[src/rtl/ac_executor.sv]
// AC/E register sequencer for the basic computer. It runs one operation per
// request through IDLE -> EXEC -> DONE, so requests can issue every 3 cycles.
module ac_executor (
    input  logic        clk_in,
    input  logic        reset_in,
    input  logic        start_in,
    input  logic [3:0]  opcode_in,
    input  logic [15:0] alu_ac_in,
    input  logic        alu_c_in,
    output logic        op_and_out,
    output logic        op_add_out,
    output logic        op_dr_out,
    output logic        op_inpr_out,
    output logic        op_complement_out,
    output logic        op_cir_out,
    output logic        op_cil_out,
    output logic [15:0] ac_out,
    output logic        e_out,
    output logic        busy_out,
    output logic        done_out,
    output logic        skip_out
);
    localparam logic [1:0] IDLE = 2'd0;
    localparam logic [1:0] EXEC = 2'd1;
    localparam logic [1:0] DONE = 2'd2;

    localparam logic [3:0] OP_AND = 4'd1;
    localparam logic [3:0] OP_ADD = 4'd2;
    localparam logic [3:0] OP_LDA = 4'd3;
    localparam logic [3:0] OP_INP = 4'd4;
    localparam logic [3:0] OP_CMA = 4'd5;
    localparam logic [3:0] OP_CIR = 4'd6;
    localparam logic [3:0] OP_CIL = 4'd7;
    localparam logic [3:0] OP_CLA = 4'd8;
    localparam logic [3:0] OP_CLE = 4'd9;
    localparam logic [3:0] OP_CME = 4'd10;
    localparam logic [3:0] OP_INC = 4'd11;
    localparam logic [3:0] OP_SPA = 4'd12;
    localparam logic [3:0] OP_SNA = 4'd13;
    localparam logic [3:0] OP_SZA = 4'd14;
    localparam logic [3:0] OP_SZE = 4'd15;

    logic [1:0]  state;
    logic [3:0]  opcode;
    logic [15:0] ac;
    logic        e;
    logic [6:0]  sel;
    logic        skip;

    always_ff @(posedge clk_in or posedge reset_in) begin
        if (reset_in) begin
            state  <= IDLE;
            opcode <= 4'd0;
            ac     <= 16'd0;
            e      <= 1'b0;
        end else begin
            case (state)
                IDLE: begin
                    if (start_in) begin
                        opcode <= opcode_in;
                        state  <= EXEC;
                    end
                end
                EXEC: begin
                    state <= DONE;
                    case (opcode)
                        // Logic/load ops report carry 0; E must keep its value.
                        OP_AND, OP_LDA, OP_INP, OP_CMA: ac <= alu_ac_in;
                        OP_ADD, OP_CIR, OP_CIL: begin
                            ac <= alu_ac_in;
                            e  <= alu_c_in;
                        end
                        OP_CLA: ac <= 16'd0;
                        OP_CLE: e  <= 1'b0;
                        OP_CME: e  <= ~e;
                        OP_INC: ac <= ac + 16'd1;
                        default: ;
                    endcase
                end
                DONE:    state <= IDLE;
                default: state <= IDLE;
            endcase
        end
    end

    always_comb begin
        sel = 7'd0;
        if (state == EXEC) begin
            case (opcode)
                OP_AND:  sel = 7'b0000001;
                OP_ADD:  sel = 7'b0000010;
                OP_LDA:  sel = 7'b0000100;
                OP_INP:  sel = 7'b0001000;
                OP_CMA:  sel = 7'b0010000;
                OP_CIR:  sel = 7'b0100000;
                OP_CIL:  sel = 7'b1000000;
                default: sel = 7'd0;
            endcase
        end
    end

    // Skip tests look at AC/E after the EXEC update, i.e. as held in DONE.
    always_comb begin
        skip = 1'b0;
        if (state == DONE) begin
            case (opcode)
                OP_SPA:  skip = ~ac[15];
                OP_SNA:  skip = ac[15];
                OP_SZA:  skip = (ac == 16'd0);
                OP_SZE:  skip = ~e;
                default: skip = 1'b0;
            endcase
        end
    end

    assign op_and_out        = sel[0];
    assign op_add_out        = sel[1];
    assign op_dr_out         = sel[2];
    assign op_inpr_out       = sel[3];
    assign op_complement_out = sel[4];
    assign op_cir_out        = sel[5];
    assign op_cil_out        = sel[6];
    assign ac_out            = ac;
    assign e_out             = e;
    assign busy_out          = (state != IDLE);
    assign done_out          = (state == DONE);
    assign skip_out          = skip;
endmodule
[config.mk]
export PLATFORM = ihp-sg13g2
export DESIGN_NAME = ac_executor
export DESIGN_NICKNAME = d
export VERILOG_FILES = /design/src/rtl/ac_executor.sv
export SDC_FILE = /design/constraint.sdc
export NUM_CORES = 1
export LEC_CHECK = 0
export ABC_CLOCK_PERIOD_IN_PS = 1600
export BUFFER_PORTS_ARGS = -buffer_cell sg13g2_buf_2
export CAP_MARGIN = 15
export CORE_UTILIZATION = 54
export CTS_BUF_LIST = sg13g2_buf_8
export DETAILED_ROUTE_END_ITERATION = 10
export PLACE_DENSITY = 0.83
export SLEW_MARGIN = 20
export SYNTH_ARGS = -nofsm -noshare
export SYNTH_HDL_FRONTEND = slang
export SYNTH_SLANG_ARGS = --single-unit
[constraint.sdc]
create_clock -name clk_in -period 1.6 [get_ports clk_in]
set_clock_uncertainty 0.05 [all_clocks]
set_input_delay 0.08 -clock clk_in [delete_from_list [all_inputs] [get_ports clk_in]]
set_output_delay 0.08 -clock clk_in [all_outputs]
set_load 0.1 [all_outputs]
After elaboration in Yosys (flattened, before gate mapping)
Cells that the tools add are included.
Word-level totals
  flip-flop bits (word level): 23
  input port bits: 24
  output and inout bits: 27
Cells by class
  $add $sub $neg: 1
  eq/ne operators: 18
  mux-type cells: 8
  bitwise operators: 2
  reduce and logical (&&, ||, !) cells: 10
Operators with widths (number)
  $pmux W7 S7: 1
  $pmux W16 S3: 1
  $eq A4 B4 Y1 const B: 8
  $add A16 B1 Y16 const B: 1
  $eq A4 B3 Y1 const B: 4
  $logic_not A16 Y1: 1
  $eq A4 B2 Y1 const B: 2
  $mux W7: 1
  $reduce_or A7 Y1: 1
  $reduce_and A2 Y1: 3
  $reduce_bool A3 Y1: 2
  $eq A4 B1 Y1 const B: 1
  $pmux W1 S4: 1
  $pmux W2 S2: 1
  $pmux W1 S3: 1
  $reduce_or A3 Y1: 1
  $eq A2 B1 Y1 const B: 1
  $eq A2 B2 Y1 const B: 1
  $logic_not A2 Y1: 1
  $mux W2: 1
  $ne A2 B2 Y1 const B: 1
  $not A1 Y1: 2
  $reduce_bool A2 Y1: 1
  $mux W1: 1

Longest topological paths before layout
Gate-level depths: netlist of run 1.
  word-level depth: 4
  gate-level depth with buffers: 8
  mapped depth without buffers: 5

Worst setup path before layout of run 1
Ideal clock, no wire load.
  path type: register -> output
  from: reg state[1]
  to: out skip_out
  data arrival time: 1.682 ns
  required time: 1.470 ns
  path slack: -0.212 ns
  stages on the path, launching flop included: 4
  path buffers: 0
  cells stage by stage: dfrbpq_1 > nor2b_1 > nand3_1 > nor2_1
Between the ends
  word-level cells in the longest chain between the ends: 2
Ends and longest elaborated chain
  start: declaration: line 43  | logic [1:0] state;
  start signal: assignment: line 52  | state <= IDLE;
  start signal: assignment: line 61  | state <= EXEC;
  start signal: assignment: line 65  | state <= DONE;
  $eq A2 B2 Y1
  named net done_out: line 20  | output logic done_out,
  $mux W1: line 105  | if (state == DONE) begin
  end: declaration: line 21  | output logic skip_out
The timed path passes the listed nets, and every way through them passes these cells.

Final worst setup path of run 1
  from: reg ac[14], in the netlist ac_out[14]
  to: out skip_out
Between the ends
  word-level cells in the longest chain between the ends: 3
Ends and longest elaborated chain
  start: declaration: line 45  | logic [15:0] ac;
  start signal: assignment: line 68  | OP_AND, OP_LDA, OP_INP, OP_CMA: ac <= alu_ac_in;
  start signal: assignment: line 70  | ac <= alu_ac_in;
  start signal: assignment: line 76  | OP_INC: ac <= ac + 16'd1;
  $logic_not A16 Y1: line 109  | OP_SZA: skip = (ac == 16'd0);
  $pmux W1 S4: line 106  | case (opcode)
  $mux W1: line 105
No other way between the ends.

==> results of run 1 <==
-- critical path: stages, from the launching register on --
cell and delay [ps]:
dfrbpq_1 230, nor4_1 200, nand4_1 200, a21oi_1 110, o21ai_1 80, nor2_2 60
buf_2 220
-- cell families (layout without fill, tap and decap cells) --
| logic type | after synthesis | after routing |
|---|---|---|
| AOI/OAI and AO/OA | 63 | 63 |
| buffers and inverters | 22 | 84 |
| and+or+nand+nor | 82 | 82 |
| DFF | 23 | 23 |
| muxes | 3 | 3 |
| xor gates and xnor gates | 2 | 2 |
-- how the worst min path moves through the flow --
stage	cells after the start	slack, ps	end	startpoint
floorplan	2	130	opcode[3]$_DFFE_PP0P_	opcode_in[3]
global placement	3	230	opcode[3]$_DFFE_PP0P_	opcode_in[3]
detailed placement	3	210	opcode[3]$_DFFE_PP0P_	opcode_in[3]
CTS	3	60	opcode[3]$_DFFE_PP0P_	opcode_in[3]
global route	3	70	opcode[3]$_DFFE_PP0P_	opcode_in[3]
finish	3	60	opcode[3]$_DFFE_PP0P_	opcode_in[3]
-- power by group --
group	switching (W)	internal, W
Clock	0.000134	0.000232
Sequential	0.000228	0.00110
Combinational	0.00116	0.000376
-- per-layer routing --
layer,GRT usage,vias to the layer above
Metal1,-,842
Metal2,0.2021,723
Metal3,0.1137,51
Metal4,0,0
Metal5,0,-
-- stage by stage --
step                      cell area, um2  setup slack, ps  instances  power (W)  hold slack [ps]
after floorplan                     2738            24.84        195   0.002528            125.6
after global placement              3213            303.4        251   0.002846            228.5
after detailed placement            3213            266.5        251   0.002860            206.4
after CTS                           3337            230.4        257   0.003235            55.51
after global routing                3337            105.5        257   0.003386            69.37
final                               3337            230.1        257   0.003229            62.33
-- cells in the final DEF (no fill, tap or decap) --
cell type	n
nor4_1	6
dfrbpq_1	23
nand2_1	9
o21ai_1	37
a21oi_1	12
and4_1	1
inv_1	10
and2_1	8
nor4_2	2
buf_8	5
nor3_1	5
nand2b_1	8
or2_1	3
xnor2_1	2
buf_1	15
nor3_2	1
nor2_1	21
nand3_1	6
mux2_1	3
a22oi_1	13
a21o_1	1
buf_2	53
buf_4	1
nor2_2	1
nor2b_1	5
nand4_1	6
-- state kept, by name (all words and copies together), names as in the netlist --
name	flops
ac_out	16
opcode	4
state	2
e_out	1
-- area by class of cell --
cell class                      instances  area [um2]  share of cell area
Multi-Input combinational cell        150        1433              0.4296
Timing Repair Buffer                   69       604.2              0.1811
Inverter                                9       48.99             0.01468
Clock inverter                          1       5.443            0.001631
Sequential cell                        23        1127              0.3377
Clock buffer                            5       117.9             0.03535
==> reports/metrics.cfg, run 1 <==
[run_status]
status = finished clean

[global_route]
grt_pass1_wl_um = 9532
grt_max_degree = 9
grt_usage = 0.07620
overflow = 0
grt_antenna_before_repair = 0
grt_pass1_vias = 1562

[route]
dr.max_layer_used = Metal4
metal3WireLength_um = 2478
dr.pass1.iters = 4
wl_metal2_um = 3194
drtIter0Drc = 78
avgViaCountPerCell = 6.288
final_antenna_net_count = 0
routed-via-count = 1616
totalWireLength_um = 5893
route.detailed.drc = 0
drt-wirelength-per-cell_um = 22.93
dr_wl_metal4_um = 220

[finish]
nNetsFinal = 282
drive_gt1_frac = 0.2451
fin_util = 0.6950
n_antenna_cell = 0
fillers = 250
area_delta_synth_final_pct = 22.03

[floorplanning]
start_util = 0.5695
dieArea_um2 = 11270
core-area_um2 = 4801
die_h_um = 106.2
ios = 51
num_tap_cells = 0
die_w_um = 106.2
row_count = 18

[yosys]
synth_comb_area_leader = simple AND/OR/NAND/NOR gates
synth_area_leaders = dfrbpq_1, o21ai_1, nor2_1, a22oi_1, a21oi_1
ys_types = 24
yosysTopAreaCellShare = 0.4122
synth_top_area_cell = dfrbpq_1
ys.flop_type = dfrbpq_1
yosysMostFrequentCell = o21ai_1
synth_nets = 219
synth_area_per_cell_um2 = 14.02
yosys.area_share.simple = 0.2734
synth_xor_xnor_area_share = 0.01062
ys_ff_latch = 23
synth_cells = 195
synth.cells.most_frequent = o21ai_1, dfrbpq_1, nor2_1
synth_seq_area_share = 0.4122
yosys-mux-area-fraction = 0.01991
syn_area_um2 = 2734
yosys_warnings = 1
synth_compound_area_frac = 0.2188

[setup_path]
timing.rr.start = opcode[3]$_DFFE_PP0P_
crit_path_start_kind = flip-flop
end_kind = output port
r2r-end = ac_out[1]$_DFFE_PP0P_
ff2ff_setup_slack_ps = 250
r2r.worst_path.cells = 6
worst-endpoint-required_ps = 1470
setup.worst_path.end = skip_out
crit_path_start = ac_out[14]$_DFFE_PP0P_
cp.arrival_ps = 1240
path_class = flip-flop to output port
worstPathMaxFanout = 6

[sta]
slew_viol_final = 0
max_freq_mhz = 730.0
finalCriticalPeriod_ps = 1370
hold_viol = 0
drv_fanout = 0
setup_viol = 0
rsz0062_at_grt = false
relSlewSlack = 0.8462
period_share = 0.8562
setup_tns_ps = 0
tightestPinTransition_ps = 385.6

[power_and_ir_drop]
irDropWorstVdd_uv = 10350
p_per_area_nw_per_um2 = 967.8
total_leakage_power_nw = 108.6

[clock_network]
cts_buffers = 5
htree_num_levels = 2
cts_hold_buffers = 0
cts_resized = 0
cts.path.max_buffers = 2
clock-sinks = 23
cts.clk_slew.worst_paths_ps = 30
cts_setup_buffers = 0
clockRootBuffer = buf_8
cts_tree = done
clock_latency_ps = 140

[job]
maxCapViolations = 0

[placed_design]
port_buffers = 50
place_congestion = 0.5278
dp.final_hpwl_um = 4683

[min_path]
hp-class = primary input to flip-flop

Note: power is estimated with default switching activity, not from simulation.
==> inputs of run 2 (changes only) <==
- RECOVER_POWER: unset -> 100
==> run 2 against run 1 <==
  * Sequential share of layout area up 0.52 points
  * Worst hold slack about the same
  * Global-route usage unchanged
  * Fmax down 0.89%
  * Design area down 1.5%
  * Power down 1.8%
  * Combinational power down 4%
  * Critical path type is now flip-flop to flip-flop
  * Critical endpoint is now ac_out[1]$_DFFE_PP0P_
  * Largest power group unchanged
==> reports/metrics.cfg, run 2 (synthesis gave the netlist of run 1 again) <==
[floorplanning]
die_w_um = 106.2
num_tap_cells = 0
die_h_um = 106.2
ios = 51
core-area_um2 = 4801
start_util = 0.5695
row_count = 18
dieArea_um2 = 11270

[sta]
rsz0062_at_grt = false
period_share = 0.8639
drv_fanout = 0
fin_ws_ps = 217.8
relSlewSlack = 0.8292
setup_tns_ps = 0
max_freq_mhz = 723.5
slew_viol_final = 0
setup_viol = 0
tightestPinTransition_ps = 428.2
finalCriticalPeriod_ps = 1382
hold_viol = 0

[finish]
drive_gt1_frac = 0.1362
layout_common_cells = buf_1, o21ai_1, buf_2, dfrbpq_1, nor2_1
fin_util = 0.6844
n_antenna_cell = 0
nNetsFinal = 282
fillers = 265
area_delta_synth_final_pct = 20.17
largest_reg_flops = 16
final_common_cell = buf_1

[global_route]
grt_pass1_vias = 1562
grt_pass1_wl_um = 9532
overflow = 0
grt_max_degree = 9
grt_usage = 0.07620
grt_antenna_before_repair = 0

[min_path]
hp-class = primary input to flip-flop
min-delay-start = opcode_in[3]

[placed_design]
dp_slack_ps = 266.5
place_congestion = 0.5278
port_buffers = 50
dp.final_hpwl_um = 4683

[clock_network]
cts.clk_slew.worst_paths_ps = 30
cts.path.max_buffers = 2
cts_buffers = 5
cts_setup_buffers = 0
cts_hold_buffers = 0
htree_num_levels = 2
clock_latency_ps = 140
cts_tree = done
clockRootBuffer = buf_8
cts_resized = 0
clock-sinks = 23

[route]
drtIter0Drc = 81
routed-via-count = 1602
wl_metal2_um = 3064
final_antenna_net_count = 0
dr_wl_metal4_um = 269
metal3WireLength_um = 2512
totalWireLength_um = 5847
avgViaCountPerCell = 6.233
route.detailed.drc = 0
dr.pass1.iters = 4
drt-wirelength-per-cell_um = 22.75

[setup_path]
crit_path_start_kind = flip-flop
worstPathMaxFanout = 8
cp.arrival_ps = 1350
timing.rr.start = opcode[3]$_DFFE_PP0P_
crit_path_start = opcode[3]$_DFFE_PP0P_
path_class = flip-flop to flip-flop
end_kind = flip-flop
worst-endpoint-required_ps = 1570

[power_and_ir_drop]
irDropWorstVdd_uv = 10350
total_leakage_power_nw = 108.4
p_per_area_nw_per_um2 = 964.8

[run_status]
status = finished clean

[job]
maxCapViolations = 0

[run 2: final cells by class]
class                   instances  area [um2]  share of cell area
repair buffers                 69       553.4              0.1684
inverters                       9       48.99             0.01491
clock buffers                   5       117.9             0.03589
clock inverters                 1       5.443            0.001657
multi-input cells             150        1433              0.4362
flip-flops and latches         23        1127              0.3429
[run 2: final timing paths]
kind	endpoint	slack, ps	depth (start not counted)
hold reg to reg	ac_out[13]$_DFFE_PP0P_	300	2
max in group asynchronous	ac_out[13]$_DFFE_PP0P_	1060	3
setup reg to reg	ac_out[1]$_DFFE_PP0P_	220	6
setup / recovery	ac_out[1]$_DFFE_PP0P_	220	6
hold / removal	opcode[3]$_DFFE_PP0P_	60	3
min in group asynchronous	ac_out[8]$_DFFE_PP0P_	150	2
[run 2: routing by layer]
layer   GRT usage  part of all wire
Metal5          0                 0
Metal3     0.1137              0.43
Metal2     0.2021              0.52
Metal4          0             0.046
[run 2: report_power, final]
part / internal [W] / total [W] / switching (W)
sequential: 0.00110 / 0.00132 / 0.000221
clock: 0.000232 / 0.000366 / 0.000134
combinational: 0.000326 / 0.00148 / 0.00116
[run 2: worst max-delay path, stage by stage, from the launching register on]
cell	delay, ps
dfrbpq_1	260
inv_1	150
a22oi_1	100
nand3_1	290
buf_1	210
o21ai_1	130
o21ai_1	60
[run 2: through the flow]
| step | hold WS [ps] | power, W | instance area [um2] | instances |
|---|---|---|---|---|
| 2_1_floorplan | 125.6 | 0.002528 | 2738 | 195 |
| 3_3_place_gp | 228.5 | 0.002846 | 3213 | 251 |
| 3_5_place_dp | 206.4 | 0.002860 | 3213 | 251 |
| 4_1_cts | 55.51 | 0.003235 | 3337 | 257 |
| 5_1_grt | 69.37 | 0.003336 | 3286 | 257 |
| 6_report | 62.09 | 0.003170 | 3286 | 257 |
